--- src/rtl/hist_ctrl_if.sv ---
// Command, event, RAM and dump-stream signals of the histogram sequencer.
// The slave modport is the sequencer's view; master is the surrounding system.
interface hist_ctrl_if #(
    parameter int ADDR_W = 7,
    parameter int DATA_W = 32
);
    logic              cmd_valid;
    logic [1:0]        cmd;
    logic              cmd_ready;
    logic              ev_strobe;
    logic [ADDR_W-1:0] ev_bin;
    logic [ADDR_W-1:0] mem_addr;
    logic              mem_we;
    logic [DATA_W-1:0] mem_wdata;
    logic [DATA_W-1:0] mem_rdata;
    logic              out_valid;
    logic [DATA_W-1:0] out_data;
    logic              out_last;
    logic              out_ready;

    modport slave (
        input  cmd_valid, cmd, ev_strobe, ev_bin, mem_rdata, out_ready,
        output cmd_ready, mem_addr, mem_we, mem_wdata, out_valid, out_data, out_last
    );

    modport master (
        output cmd_valid, cmd, ev_strobe, ev_bin, mem_rdata, out_ready,
        input  cmd_ready, mem_addr, mem_we, mem_wdata, out_valid, out_data, out_last
    );
endinterface

--- src/rtl/hist_ctrl.sv ---
// Histogram RAM sequencer: clear, read-modify-write accumulate, and dump.
// State | meaning: IDLE=0 wait cmd | CLEAR=1 zero RAM | RUN=2 accumulate | DRAIN=3 finish pending | DUMP=4 stream bins
module hist_ctrl #(
    parameter int ADDR_W = 7,
    parameter int DATA_W = 32,
    parameter int DROP_W = 16
) (
    input  logic              i_clk,
    input  logic              i_rst_n,
    hist_ctrl_if.slave        io_bus,
    output logic [DROP_W-1:0] o_drop_cnt,
    output logic [2:0]        o_state
);
    typedef enum logic [2:0] {
        S_IDLE  = 3'd0,
        S_CLEAR = 3'd1,
        S_RUN   = 3'd2,
        S_DRAIN = 3'd3,
        S_DUMP  = 3'd4
    } state_t;

    typedef enum logic [1:0] {
        D_ISSUE = 2'd0,
        D_LOAD  = 2'd1,
        D_HOLD  = 2'd2
    } dump_t;

    localparam logic [1:0]        CMD_STOP  = 2'b00;
    localparam logic [1:0]        CMD_CLEAR = 2'b01;
    localparam logic [1:0]        CMD_RUN   = 2'b10;
    localparam logic [1:0]        CMD_DUMP  = 2'b11;
    localparam logic [ADDR_W-1:0] ADDR_ONE  = ADDR_W'(1);
    localparam logic [ADDR_W-1:0] ADDR_MAX  = {ADDR_W{1'b1}};
    localparam logic [DATA_W-1:0] DATA_ONE  = DATA_W'(1);
    localparam logic [DATA_W-1:0] DATA_MAX  = {DATA_W{1'b1}};
    localparam logic [DROP_W-1:0] DROP_ONE  = DROP_W'(1);
    localparam logic [DROP_W-1:0] DROP_MAX  = {DROP_W{1'b1}};

    state_t            r_state,     w_state_nxt;
    dump_t             r_dump,      w_dump_nxt;
    logic [ADDR_W-1:0] r_addr,      w_addr_nxt;
    logic              r_buf_vld,   w_buf_vld_nxt;
    logic [ADDR_W-1:0] r_buf_bin,   w_buf_bin_nxt;
    logic              r_rmw_wr,    w_rmw_wr_nxt;
    logic [ADDR_W-1:0] r_rmw_bin,   w_rmw_bin_nxt;
    logic [DROP_W-1:0] r_drop_cnt,  w_drop_nxt;
    logic              r_out_valid, w_out_valid_nxt;
    logic [DATA_W-1:0] r_out_data,  w_out_data_nxt;
    logic              r_out_last,  w_out_last_nxt;
    logic [ADDR_W-1:0] w_mem_addr;
    logic              w_mem_we;
    logic [DATA_W-1:0] w_mem_wdata;
    logic [DATA_W-1:0] w_inc;
    logic              w_consume;
    logic              w_cmd_ready;
    logic              w_cmd_acc;

    assign w_inc       = (io_bus.mem_rdata == DATA_MAX) ? DATA_MAX : io_bus.mem_rdata + DATA_ONE;
    assign w_cmd_ready = (r_state == S_IDLE) || (r_state == S_RUN);
    assign w_cmd_acc   = io_bus.cmd_valid && w_cmd_ready;

    always_comb begin
        w_state_nxt     = r_state;
        w_dump_nxt      = r_dump;
        w_addr_nxt      = r_addr;
        w_buf_vld_nxt   = r_buf_vld;
        w_buf_bin_nxt   = r_buf_bin;
        w_rmw_wr_nxt    = 1'b0;
        w_rmw_bin_nxt   = r_rmw_bin;
        w_drop_nxt      = r_drop_cnt;
        w_out_valid_nxt = r_out_valid;
        w_out_data_nxt  = r_out_data;
        w_out_last_nxt  = r_out_last;
        w_mem_addr      = '0;
        w_mem_we        = 1'b0;
        w_mem_wdata     = '0;
        w_consume       = 1'b0;

        // RMW engine keeps running through DRAIN so buffered work is never lost
        if (r_state == S_RUN || r_state == S_DRAIN) begin
            if (r_rmw_wr) begin
                w_mem_addr  = r_rmw_bin;
                w_mem_we    = 1'b1;
                w_mem_wdata = w_inc;
            end else if (r_buf_vld) begin
                w_mem_addr    = r_buf_bin;
                w_consume     = 1'b1;
                w_rmw_wr_nxt  = 1'b1;
                w_rmw_bin_nxt = r_buf_bin;
                w_buf_vld_nxt = 1'b0;
            end
        end

        if (r_state == S_RUN && io_bus.ev_strobe) begin
            if (!r_buf_vld || w_consume) begin
                w_buf_vld_nxt = 1'b1;
                w_buf_bin_nxt = io_bus.ev_bin;
            end else if (r_drop_cnt != DROP_MAX) begin
                w_drop_nxt = r_drop_cnt + DROP_ONE;
            end
        end

        case (r_state)
            S_IDLE: begin
                if (w_cmd_acc) begin
                    case (io_bus.cmd)
                        CMD_CLEAR: begin
                            w_state_nxt = S_CLEAR;
                            w_addr_nxt  = '0;
                            w_drop_nxt  = '0;
                        end
                        CMD_RUN:  w_state_nxt = S_RUN;
                        CMD_DUMP: begin
                            w_state_nxt = S_DUMP;
                            w_addr_nxt  = '0;
                            w_dump_nxt  = D_ISSUE;
                        end
                        default: ;
                    endcase
                end
            end
            S_CLEAR: begin
                w_mem_addr = r_addr;
                w_mem_we   = 1'b1;
                w_addr_nxt = r_addr + ADDR_ONE;
                if (r_addr == ADDR_MAX) w_state_nxt = S_IDLE;
            end
            S_RUN: begin
                if (w_cmd_acc && io_bus.cmd == CMD_STOP) w_state_nxt = S_DRAIN;
            end
            S_DRAIN: begin
                if (!r_rmw_wr && !r_buf_vld) w_state_nxt = S_IDLE;
            end
            S_DUMP: begin
                case (r_dump)
                    D_ISSUE: begin
                        w_mem_addr = r_addr;
                        w_dump_nxt = D_LOAD;
                    end
                    D_LOAD: begin
                        w_out_data_nxt  = io_bus.mem_rdata;
                        w_out_valid_nxt = 1'b1;
                        w_out_last_nxt  = (r_addr == ADDR_MAX);
                        w_dump_nxt      = D_HOLD;
                    end
                    default: begin
                        w_mem_addr = r_addr;
                        if (io_bus.out_ready) begin
                            w_out_valid_nxt = 1'b0;
                            w_out_last_nxt  = 1'b0;
                            if (r_addr == ADDR_MAX) begin
                                w_state_nxt = S_IDLE;
                                w_addr_nxt  = '0;
                            end else begin
                                // overlap the next read with this handshake: 2 cycles per word
                                w_mem_addr = r_addr + ADDR_ONE;
                                w_addr_nxt = r_addr + ADDR_ONE;
                                w_dump_nxt = D_LOAD;
                            end
                        end
                    end
                endcase
            end
            default: w_state_nxt = S_IDLE;
        endcase
    end

    always_ff @(posedge i_clk) begin
        if (!i_rst_n) begin
            r_state     <= S_IDLE;
            r_dump      <= D_ISSUE;
            r_addr      <= '0;
            r_buf_vld   <= 1'b0;
            r_buf_bin   <= '0;
            r_rmw_wr    <= 1'b0;
            r_rmw_bin   <= '0;
            r_drop_cnt  <= '0;
            r_out_valid <= 1'b0;
            r_out_data  <= '0;
            r_out_last  <= 1'b0;
        end else begin
            r_state     <= w_state_nxt;
            r_dump      <= w_dump_nxt;
            r_addr      <= w_addr_nxt;
            r_buf_vld   <= w_buf_vld_nxt;
            r_buf_bin   <= w_buf_bin_nxt;
            r_rmw_wr    <= w_rmw_wr_nxt;
            r_rmw_bin   <= w_rmw_bin_nxt;
            r_drop_cnt  <= w_drop_nxt;
            r_out_valid <= w_out_valid_nxt;
            r_out_data  <= w_out_data_nxt;
            r_out_last  <= w_out_last_nxt;
        end
    end

    assign io_bus.cmd_ready = w_cmd_ready;
    assign io_bus.mem_addr  = w_mem_addr;
    assign io_bus.mem_we    = w_mem_we;
    assign io_bus.mem_wdata = w_mem_wdata;
    assign io_bus.out_valid = r_out_valid;
    assign io_bus.out_data  = r_out_data;
    assign io_bus.out_last  = r_out_last;
    assign o_drop_cnt       = r_drop_cnt;
    assign o_state          = r_state;
endmodule

--- src/flat_wrapper.sv ---
// flat-port wrapper written by rule: the top's interface ports become plain ports
module hist_ctrl_flat 
#(
    parameter int ADDR_W = 7,
    parameter int DATA_W = 32,
    parameter int DROP_W = 16
)
  (i_clk, i_rst_n, o_drop_cnt, o_state, io_bus_cmd_valid, io_bus_cmd, io_bus_ev_strobe, io_bus_ev_bin, io_bus_mem_rdata, io_bus_out_ready, io_bus_cmd_ready, io_bus_mem_addr, io_bus_mem_we, io_bus_mem_wdata, io_bus_out_valid, io_bus_out_data, io_bus_out_last);
  hist_ctrl_if #(.ADDR_W(ADDR_W), .DATA_W(DATA_W)) io_bus_i ();
  input  logic i_clk;
  input  logic i_rst_n;
  output logic [DROP_W-1:0] o_drop_cnt;
  output logic [2:0] o_state;
  input wire logic [$bits(io_bus_i.cmd_valid)-1:0] io_bus_cmd_valid;
  input wire logic [$bits(io_bus_i.cmd)-1:0] io_bus_cmd;
  input wire logic [$bits(io_bus_i.ev_strobe)-1:0] io_bus_ev_strobe;
  input wire logic [$bits(io_bus_i.ev_bin)-1:0] io_bus_ev_bin;
  input wire logic [$bits(io_bus_i.mem_rdata)-1:0] io_bus_mem_rdata;
  input wire logic [$bits(io_bus_i.out_ready)-1:0] io_bus_out_ready;
  output wire logic [$bits(io_bus_i.cmd_ready)-1:0] io_bus_cmd_ready;
  output wire logic [$bits(io_bus_i.mem_addr)-1:0] io_bus_mem_addr;
  output wire logic [$bits(io_bus_i.mem_we)-1:0] io_bus_mem_we;
  output wire logic [$bits(io_bus_i.mem_wdata)-1:0] io_bus_mem_wdata;
  output wire logic [$bits(io_bus_i.out_valid)-1:0] io_bus_out_valid;
  output wire logic [$bits(io_bus_i.out_data)-1:0] io_bus_out_data;
  output wire logic [$bits(io_bus_i.out_last)-1:0] io_bus_out_last;
  assign io_bus_i.cmd_valid = io_bus_cmd_valid;
  assign io_bus_i.cmd = io_bus_cmd;
  assign io_bus_i.ev_strobe = io_bus_ev_strobe;
  assign io_bus_i.ev_bin = io_bus_ev_bin;
  assign io_bus_i.mem_rdata = io_bus_mem_rdata;
  assign io_bus_i.out_ready = io_bus_out_ready;
  assign io_bus_cmd_ready = io_bus_i.cmd_ready;
  assign io_bus_mem_addr = io_bus_i.mem_addr;
  assign io_bus_mem_we = io_bus_i.mem_we;
  assign io_bus_mem_wdata = io_bus_i.mem_wdata;
  assign io_bus_out_valid = io_bus_i.out_valid;
  assign io_bus_out_data = io_bus_i.out_data;
  assign io_bus_out_last = io_bus_i.out_last;
  hist_ctrl #(.ADDR_W(ADDR_W), .DATA_W(DATA_W), .DROP_W(DROP_W)) u_core (.i_clk(i_clk), .i_rst_n(i_rst_n), .io_bus(io_bus_i), .o_drop_cnt(o_drop_cnt), .o_state(o_state));
endmodule
--- config.mk ---
export PLATFORM = ihp-sg13g2
export DESIGN_NAME = hist_ctrl_flat
export DESIGN_NICKNAME = d
export VERILOG_FILES = /design/src/rtl/hist_ctrl_if.sv /design/src/rtl/hist_ctrl.sv /design/src/flat_wrapper.sv
export SDC_FILE = /design/constraint.sdc
export NUM_CORES = 1
export LEC_CHECK = 0
export ABC_AREA = 1
export BUFFER_PORTS_ARGS = -buffer_cell sg13g2_buf_2
export CAP_MARGIN = 20
export CORE_ASPECT_RATIO = 1.1
export CORE_UTILIZATION = 40
export CTS_BUF_LIST = sg13g2_buf_16
export DETAILED_ROUTE_END_ITERATION = 12
export PLACE_DENSITY = 0.7
export SLEW_MARGIN = 20
export SYNTH_ARGS = -nofsm -noshare
export SYNTH_HDL_FRONTEND = slang
export SYNTH_SLANG_ARGS = --single-unit
--- constraint.sdc ---
create_clock -name i_clk -period 2.64 [get_ports i_clk]
set_input_delay 0.264 -clock i_clk [delete_from_list [all_inputs] [get_ports i_clk]]
set_output_delay 0.264 -clock i_clk [all_outputs]
set_load 0.005 [all_outputs]
---- After elaboration in Yosys (flattened, before gate mapping) ----
Cells that the tools add are included.
storage, ports and cells
  register bits ........................... 78
  input port bits ......................... 46
  output and inout port bits .............. 94
operators by class
  add/subtract/negate cells ............... 3
  equality and inequality tests ........... 21
  multiplexer cells ....................... 49
  bitwise gates (word level) .............. 2
  reduce and logical (&&, ||, !) cells .... 24
operators by type and width
  kind                                                             count
  16-bit two-way mux                                               6
  32-bit two-way mux                                               3
  7-bit two-way mux                                                10
  32-bit by 1-bit adder with 32-bit output, second input constant  1
  32-bit == test, second input constant                            1
  7-bit one-hot mux with 2 select lines                            2
  7-bit one-hot mux with 3 select lines                            1
  3-bit two-way mux                                                6
  16-bit by 1-bit adder with 16-bit output, second input constant  1
  16-bit inequality test, second input constant                    1
  3-bit one-hot mux with 5 select lines                            1
  2-bit inequality test, second input constant                     6
  1-bit two-way mux                                                11
  5-bit AND reduction                                              2
  3-bit one-hot mux with 3 select lines                            1
  2-bit two-way mux                                                4
  4-bit inequality test, second input constant                     2
  2-bit one-hot mux with 2 select lines                            2
  7-bit by 1-bit adder with 7-bit output, second input constant    1
  7-bit == test, second input constant                             1
  3-bit by 2-bit == test with 1-bit output, second input constant  2
  3-bit AND reduction                                              2
  6-bit AND reduction                                              1
  2-bit by 1-bit == test with 1-bit output, second input constant  2
  other kinds (16)                                                 29

---- Logic depth before layout (Yosys ltp) ----
Gate-level depths: netlist (run 1).
  depth after elaboration ................. 9
  depth in mapped cells ................... 17
  gate-level depth less buffers ........... 17

---- Worst setup path before layout (run 1) ----
Ideal clock, no wire load.
  kind .................................... input to output
  start point ............................. in io_bus_mem_rdata[1]
  end point ............................... out io_bus_mem_wdata[10]
  arrival time ............................ 2.111 ns
  data required time ...................... 2.376 ns
  slack ................................... 0.265 ns
  stages .................................. 14
  path buffers ............................ 2
  path through ............................ nand2_2 > nor3_2 > nand4_1 > nor3_2 > nand4_1 > nor3_2 > nand3_1 > nor3_2 > nand4_1 > nor2b_2 > nand2_2 > buf_8 > buf_16 > a21oi_2
between the ends
  longest elaborated chain between the ends .. 4
ends and longest elaborated chain
  what                                                                               line                source
  start: declaration                                                                 flat_wrapper.sv:18  input wire logic [$bits(io_bus_i.mem_rdata)-1:0] io_bus_mem_rdata;
  32-bit by 1-bit adder with 32-bit output / 32-bit == test (equally long branches)  hist_ctrl.sv:58     assign w_inc = (io_bus.mem_rdata == DATA_MAX) ? DATA_MAX : io_bus.mem_rdata + DATA_ONE;
  32-bit two-way mux *                                                               hist_ctrl.sv:58
  32-bit two-way mux *                                                               hist_ctrl.sv:81     if (r_rmw_wr) begin
  32-bit two-way mux *                                                               hist_ctrl.sv:80     if (r_state == S_RUN || r_state == S_DRAIN) begin
  end: declaration                                                                   flat_wrapper.sv:23  output wire logic [$bits(io_bus_i.mem_wdata)-1:0] io_bus_mem_wdata;
Mark *: on every way between the ends. The rest lies on a longest branch, timed or not.

---- Worst setup path after layout (run 1) ----
  start point ............................. in io_bus_mem_rdata[0]
  end point ............................... out io_bus_mem_wdata[27]
The elaborated chain is that of the path after synthesis.

==> results of run 1 <==
[layer usage]
metal	GRT usage (%)	up-vias	routed length, microns
Metal3	11.62	126	7382
Metal5	0	-	0
Metal4	0.1414	0	1040
Metal2	22.23	2049	11120
Metal1	-	2400	-
[path summary, 6_finish.rpt]
check,to,slack (ns),cells after the start
setup / recovery,io_bus_mem_wdata[27],0.1,17
hold / removal,u_core.r_buf_bin[1]$_SDFFE_PN0P_,0.26,3
setup reg to reg,u_core.o_drop_cnt[8]$_SDFF_PN0_,0.59,16
hold reg to reg,u_core.io_bus.out_data[21]$_SDFFE_PN0P_,0.28,2
[area by class of cell]
type | count | share of cell area, %
flip-flops and latches | 78 | 34.52
multi-input cells | 385 | 33.26
repair buffers | 191 | 15.80
clock buffers | 17 | 6.966
tie cells | 78 | 5.114
inverters | 86 | 4.245
clock inverters | 2 | 0.09834
[worst register-to-register path, delay by kind of cell, from the launching register on]
family / cells / stage delay, ns
buffers and inverters: 3 / 0.22
AO/OA/AOI/OAI: 1 / 0.07
AND/OR/NAND/NOR: 12 / 1.41
flip-flops: 1 / 0.24
[cells in the final DEF (no fill, tap or decap), types with 4 or more instances in the layout]
cell type / n
nor2_1: 42
nor3_1: 14
nand3_1: 5
a21oi_2: 20
nand2b_1: 7
buf_16: 18
xor2_1: 5
tiehi: 78
dfrbpq_1: 78
buf_2: 139
buf_1: 46
a21oi_1: 88
nand2_1: 67
buf_8: 4
xnor2_1: 27
o21ai_1: 70
inv_1: 87
nor3_2: 5
nand4_1: 14
[what timing repair did]
item	CTS	global route
resized for setup	3	11
setup endpoints to repair	24	31
pin swaps	2	15
setup buffers	3	13
[stage by stage]
stage	instances	hold WS, ns	TNS [ns]	area [sq um]	worst slack [ns]
after detailed placement	802	0.2798	-3.282	10050	-0.1765
final	837	0.2596	0	11070	0.09644
after global routing	837	0.2458	-0.6408	11070	-0.08229
after global placement	802	0.2761	0	10050	0.001140
after floorplan	653	0.2661	0	8805	0.2654
after CTS	824	0.2339	0	10860	0.04658
[kinds of logic (layout without fill, tap and decap cells)]
logic type                Yosys count  count (layout)  synth area share, %
buffers and inverters             112             296                9.109
AOI/OAI and AO/OA                 181             181                21.34
DFF                                78              78                46.34
other                               1              78              0.08801
xor gates and xnor gates           32              32                5.633
and+or+nand+nor                   172             172                17.49
[sequential cells by signal (all words and copies together), names as in the netlist, 2 cells and up]
name,flops
u_core.r_addr,7
u_core.o_drop_cnt,16
u_core.o_state,3
u_core.r_buf_bin,7
u_core.r_rmw_bin,7
u_core.io_bus.out_data,32
u_core.r_dump,2
[power groups by stage]
stage | Sequential (mW) | Clock [mW] | Combinational [mW]
after CTS | 1.80 | 1.33 | 0.495
final | 1.80 | 1.31 | 0.499
after detailed placement | 1.81 | 0 | 0.492
after floorplan | 1.79 | 0 | 0.318
after global routing | 1.80 | 1.38 | 0.567
after global placement | 1.80 | 0 | 0.479
==> impl_metrics.tcl, run 1 <==
set metrics [dict create \
    violations "fanout limit" \
    grt_pass1_wl_microns 29580 \
    switchingPower_mw 0.7588 \
    path_class "input port to output pin" \
    gp_congestion 0.5742 \
    status "finished with violations" \
    worstPathArrival_ns 2.28 \
    rsz0062_at_grt "true" \
    combPwrFrac_pct 13.8 \
    utilization_pct 55.08 \
    drcViolationCount 0 \
    cts_sinks 78 \
    skew_ns 0.005789 \
    seq_area_sq_um 3821 \
    worst-path-buf-inv 3 \
    syn_inst 576 \
    crit_top_cell "nor3_2" \
    cts_hold_buf 0 \
    hold_path_class "input port to flop" \
    cpLargestDelayFamily "simple AND/OR/NAND/NOR gates" \
    dpl.hpwl_microns 16140 \
    internal-power_mw 2.848 \
    endpoint_kind "output pin" \
    yosys_warnings 1 \
    cp.required_ns 2.38 \
    diodes 0 \
    pwr-share-clk_pct 36.4 \
    drv_fanout 1 \
    critical_path.slowest_cell "nand4_1" \
    synthTopCellsByCount "88 x a21oi_1, 85 x inv_1, 78 x dfrbpq_1" \
    slew_violations 0 \
    ir_drop_mv 5.211 \
    syn_area_sq_um 8246 \
    wl_microns 19550 \
    grt_max_degree 17 \
    synth_area_per_cell_sq_um 14.32 \
    antenna_found_initial 0 \
    hold_viol_final 0 \
    post-route-period-util_pct 96.35 \
    die_x_microns 171.9 \
    synth_seq_cells 78 \
    fp.dieArea_sq_um 31900 \
    grt_usage_pct 8.216 \
    vias 4575 \
    nNetsFinal 883 \
    core-area_sq_um 20100 \
    syn2layout_area_growth_pct 34.24 \
    clkLatencyLatePin_ns 0.21 \
    r2r-start "u_core.o_state[1]$_SDFFE_PN0P_" \
    multi_input_comb_area_sq_um 3681 \
    start_util_pct 41.03 \
    ctsLongestPathBuffers 2 \
    fillers 1174 \
    avgViaCountPerCell 5.466 \
    wl_per_cell_microns 23.35 \
    finalPower_mw 3.607 \
    pin_count 140 \
    period_minus_slack_ns 2.544 \
    cap_violations 0 \
    root_buffer "buf_16" \
    synth_area_leaders "dfrbpq_1 46%, a21oi_1 9.7%, o21ai_1 7.7%" \
    drive_above_1_share_pct 23.18 \
    portBuffers 139 \
    drtIter0Drc 254 \
    slowest_delay_ns 0.20 \
    postRouteAntennaNets 0 \
    crit_fanout 4 \
    start_kind "input port" \
    rows 39 \
    worst_pin_slew_ns 0.3902 \
    relSlewSlack_pct 84.44 \
    crit_chain "buf_16, nand2_2, nor3_2, nand4_1, nor3_2, nand4_1, nor3_2, nand3_1, nor3_2, buf_2, nand3_1, nor3_2, nand3_1, nand2_1, nor2b_2, nor2b_2, buf_2" \
    synth.most_common_cell "a21oi_1" \
    grt.overflow.total 0 \
    clkTransAtPathRegs_ns 0.02 \
    h-tree-depth 4 \
    taps 0 \
    swShare_pct 21.04 \
    cts_made_buffers 17 \
    synth_top_area_share_pct 46.34 \
    holdCritStartpoint "io_bus_ev_bin[1]" \
    timing.fmax_ghz 0.3932 \
    yosysSeqAreaShare_pct 46.34 \
    grt_pass1_vias 4498 \
    yosysTopAreaCell "dfrbpq_1" \
    dr.pass1.iters 4 \
    setup_viol 0 \
    cts_tree "done" \
    power_leakage_nw 624.0 \
    powerDensity_nw_per_um2 325.8 \
    yosys_most_used_dff "dfrbpq_1" \
    cp-startpoint "io_bus_mem_rdata[0]" \
    die_h_microns 185.6 \
    yosysUniqueCellTypes 28 \
    seqPwrFrac_pct 49.8 \
]
Power figures use the tool's default switching activity.
==> run 2: changes to the inputs <==
- BUFFER_PORTS_ARGS: -buffer_cell sg13g2_buf_2 -> -buffer_cell sg13g2_buf_1
==> impl_metrics.tcl, run 2 (synthesized netlist as in run 1, its figures left out) <==
set metrics [dict create \
    status "finished with violations" \
    violations "fanout limit" \
    reg2reg_depth 17 \
    cts_made_buffers 17 \
    slew_violations 0 \
    crit_top_cell "nor3_2" \
    die_h_microns 185.6 \
    endpoint_kind "output pin" \
    diodes 0 \
    switchingPower_mw 0.7523 \
    clkLatencyLatePin_ns 0.21 \
    multi_input_comb_area_sq_um 3681 \
    seqPwrFrac_pct 50.2 \
    mostFrequentLayoutCells "203 x buf_1, 88 x a21oi_1, 87 x inv_1" \
    timing.fmax_ghz 0.3881 \
    critPathCapture "io_bus_mem_wdata[7]" \
    fillers 1183 \
    powerDensity_nw_per_um2 328.6 \
    drtIter0Drc 245 \
    vias 4492 \
    skew_ns 0.003695 \
    combPwrFrac_pct 13.1 \
    critical_path.slowest_cell "buf_1" \
    swShare_pct 21.04 \
    final_common_cell "buf_1" \
    dr.pass1.iters 4 \
    postRouteAntennaNets 0 \
    pwr-share-clk_pct 36.7 \
    taps 0 \
    path_class "input port to output pin" \
    ir_drop_mv 12.54 \
    h-tree-depth 4 \
    core-area_sq_um 20100 \
    rsz0062_at_grt "true" \
    worstPathArrival_ns 2.31 \
    crit_fanout 8 \
    setup_viol 0 \
    rows 39 \
    dp.cells 805 \
    start_kind "input port" \
    worst_pin_slew_ns 0.4564 \
    place_ws_ns -0.02764 \
    fin_ws_ns 0.06365 \
    portBuffers 139 \
    post-route-period-util_pct 97.59 \
    grt_usage_pct 7.782 \
    seq_area_sq_um 3821 \
    hold_path_class "input port to flop" \
    cap_violations 0 \
    r2r_end "u_core.o_drop_cnt[7]$_SDFF_PN0_" \
    syn2layout_area_growth_pct 31.95 \
    drcViolationCount 0 \
    root_buffer "buf_16" \
    stdcell_count 857 \
    start_util_pct 41.03 \
    wl_microns 18750 \
    period_minus_slack_ns 2.576 \
    crit_chain "buf_2, nand2_2, nor3_2, nand4_1, nor3_2, nand4_1, nor3_2, nand3_1, nor3_2, nand4_1, nor2b_2, nand2_2, buf_1, a21oi_2, buf_1" \
    cp-startpoint "io_bus_mem_rdata[1]" \
    dpl.hpwl_microns 15200 \
    gp_congestion 0.5689 \
    avgViaCountPerCell 5.242 \
    internal-power_mw 2.823 \
    drive_above_1_share_pct 6.651 \
    grt_max_degree 17 \
    clkTransAtPathRegs_ns 0.02 \
    r2r-start "u_core.o_state[1]$_SDFFE_PN0P_" \
    largest_reg_flops 32 \
    grt_pass1_vias 4418 \
    cts_sinks 78 \
    fin_area_sq_um 10880 \
    wl_per_cell_microns 21.88 \
    power_leakage_nw 621.9 \
    grt.overflow.total 0 \
    dpl-instance-area_sq_um 9818 \
    fp.dieArea_sq_um 31900 \
    cts_hold_buf 0 \
    die_x_microns 171.9 \
    hold_viol_final 0 \
    relSlewSlack_pct 81.80 \
    ctsLongestPathBuffers 2 \
    nNetsFinal 903 \
    min_delay_path_depth 3 \
    drv_fanout 1 \
    cp.required_ns 2.38 \
    antenna_found_initial 0 \
    r2r_slack_ns 0.57 \
    grt_pass1_wl_microns 28200 \
    slowest_delay_ns 0.21 \
    pin_count 140 \
    cts_tree "done" \
    finalSetupTns_ns 0 \
]
run 2: changes by cell type in the layout (fill, tap and decap cells not counted):
cell	delta
buf_1	+157
buf_16	-1
buf_2	-132
buf_4	-1
buf_8	-3
nand2_1	-1
nand2_2	+1
nor2b_1	+1
nor2b_2	-1
run 2: critical path: cells and delay by family:
family                 cells  cell delay, ns
buffers and inverters      3            0.36
and+or+nand+nor           11            1.59
AOI/OAI and AO/OA          1            0.09
run 2: metal layers:
metal	up-vias	track usage [%]	routed length, microns
Metal4	0	0.09898	657
Metal3	82	11.28	7367
Metal1	2432	-	-
Metal2	1978	20.74	10730
Metal5	-	0	0
run 2: final cells by class:
cell class / count / area share (%)
inverters: 86 / 4.319
multi-input cells: 385 / 33.83
clock buffers: 17 / 7.087
repair buffers: 211 / 14.34
flip-flops and latches: 78 / 35.12
tie cells: 78 / 5.203
clock inverters: 2 / 0.1000
run 2: worst min-delay path by stage:
| stage | startpoint | end |
|---|---|---|
| after floorplan | u_core.r_buf_bin[0]$_SDFFE_PN0P_ | u_core.r_buf_bin[0]$_SDFFE_PN0P_ |
| after CTS | io_bus_ev_bin[0] | u_core.r_buf_bin[0]$_SDFFE_PN0P_ |
| after global routing | io_bus_mem_rdata[30] | u_core.io_bus.out_data[30]$_SDFFE_PN0P_ |
| after detailed placement | u_core.io_bus.out_data[0]$_SDFFE_PN0P_ | u_core.io_bus.out_data[0]$_SDFFE_PN0P_ |
| final | io_bus_mem_rdata[30] | u_core.io_bus.out_data[30]$_SDFFE_PN0P_ |
| after global placement | u_core.io_bus.out_data[0]$_SDFFE_PN0P_ | u_core.io_bus.out_data[0]$_SDFFE_PN0P_ |
run 2: stage by stage:
stage	total power, mW	util [%]	hold slack, ns
3_3_place_gp	2.266	48.85	0.2761
3_5_place_dp	2.271	48.85	0.2779
2_1_floorplan	2.103	-	0.2661
6_report	3.576	54.14	0.2561
5_1_grt	3.726	54.14	0.2454
4_1_cts	3.599	52.78	0.2354
run 2: power groups by stage:
stage	combinational, mW	clock, mW	sequential, mW
after global routing	0.543	1.38	1.80
after detailed placement	0.464	0	1.81
after floorplan	0.318	0	1.79
after global placement	0.461	0	1.81
after CTS	0.468	1.34	1.79
final	0.469	1.31	1.79
run 2: timing repair:
| action | in CTS | in global routing |
|---|---|---|
| setup buffers | 1 | 32 |
| setup endpoints to repair | 15 | 31 |
| gates resized for setup | 0 | 11 |
| pin swaps | 1 | 13 |
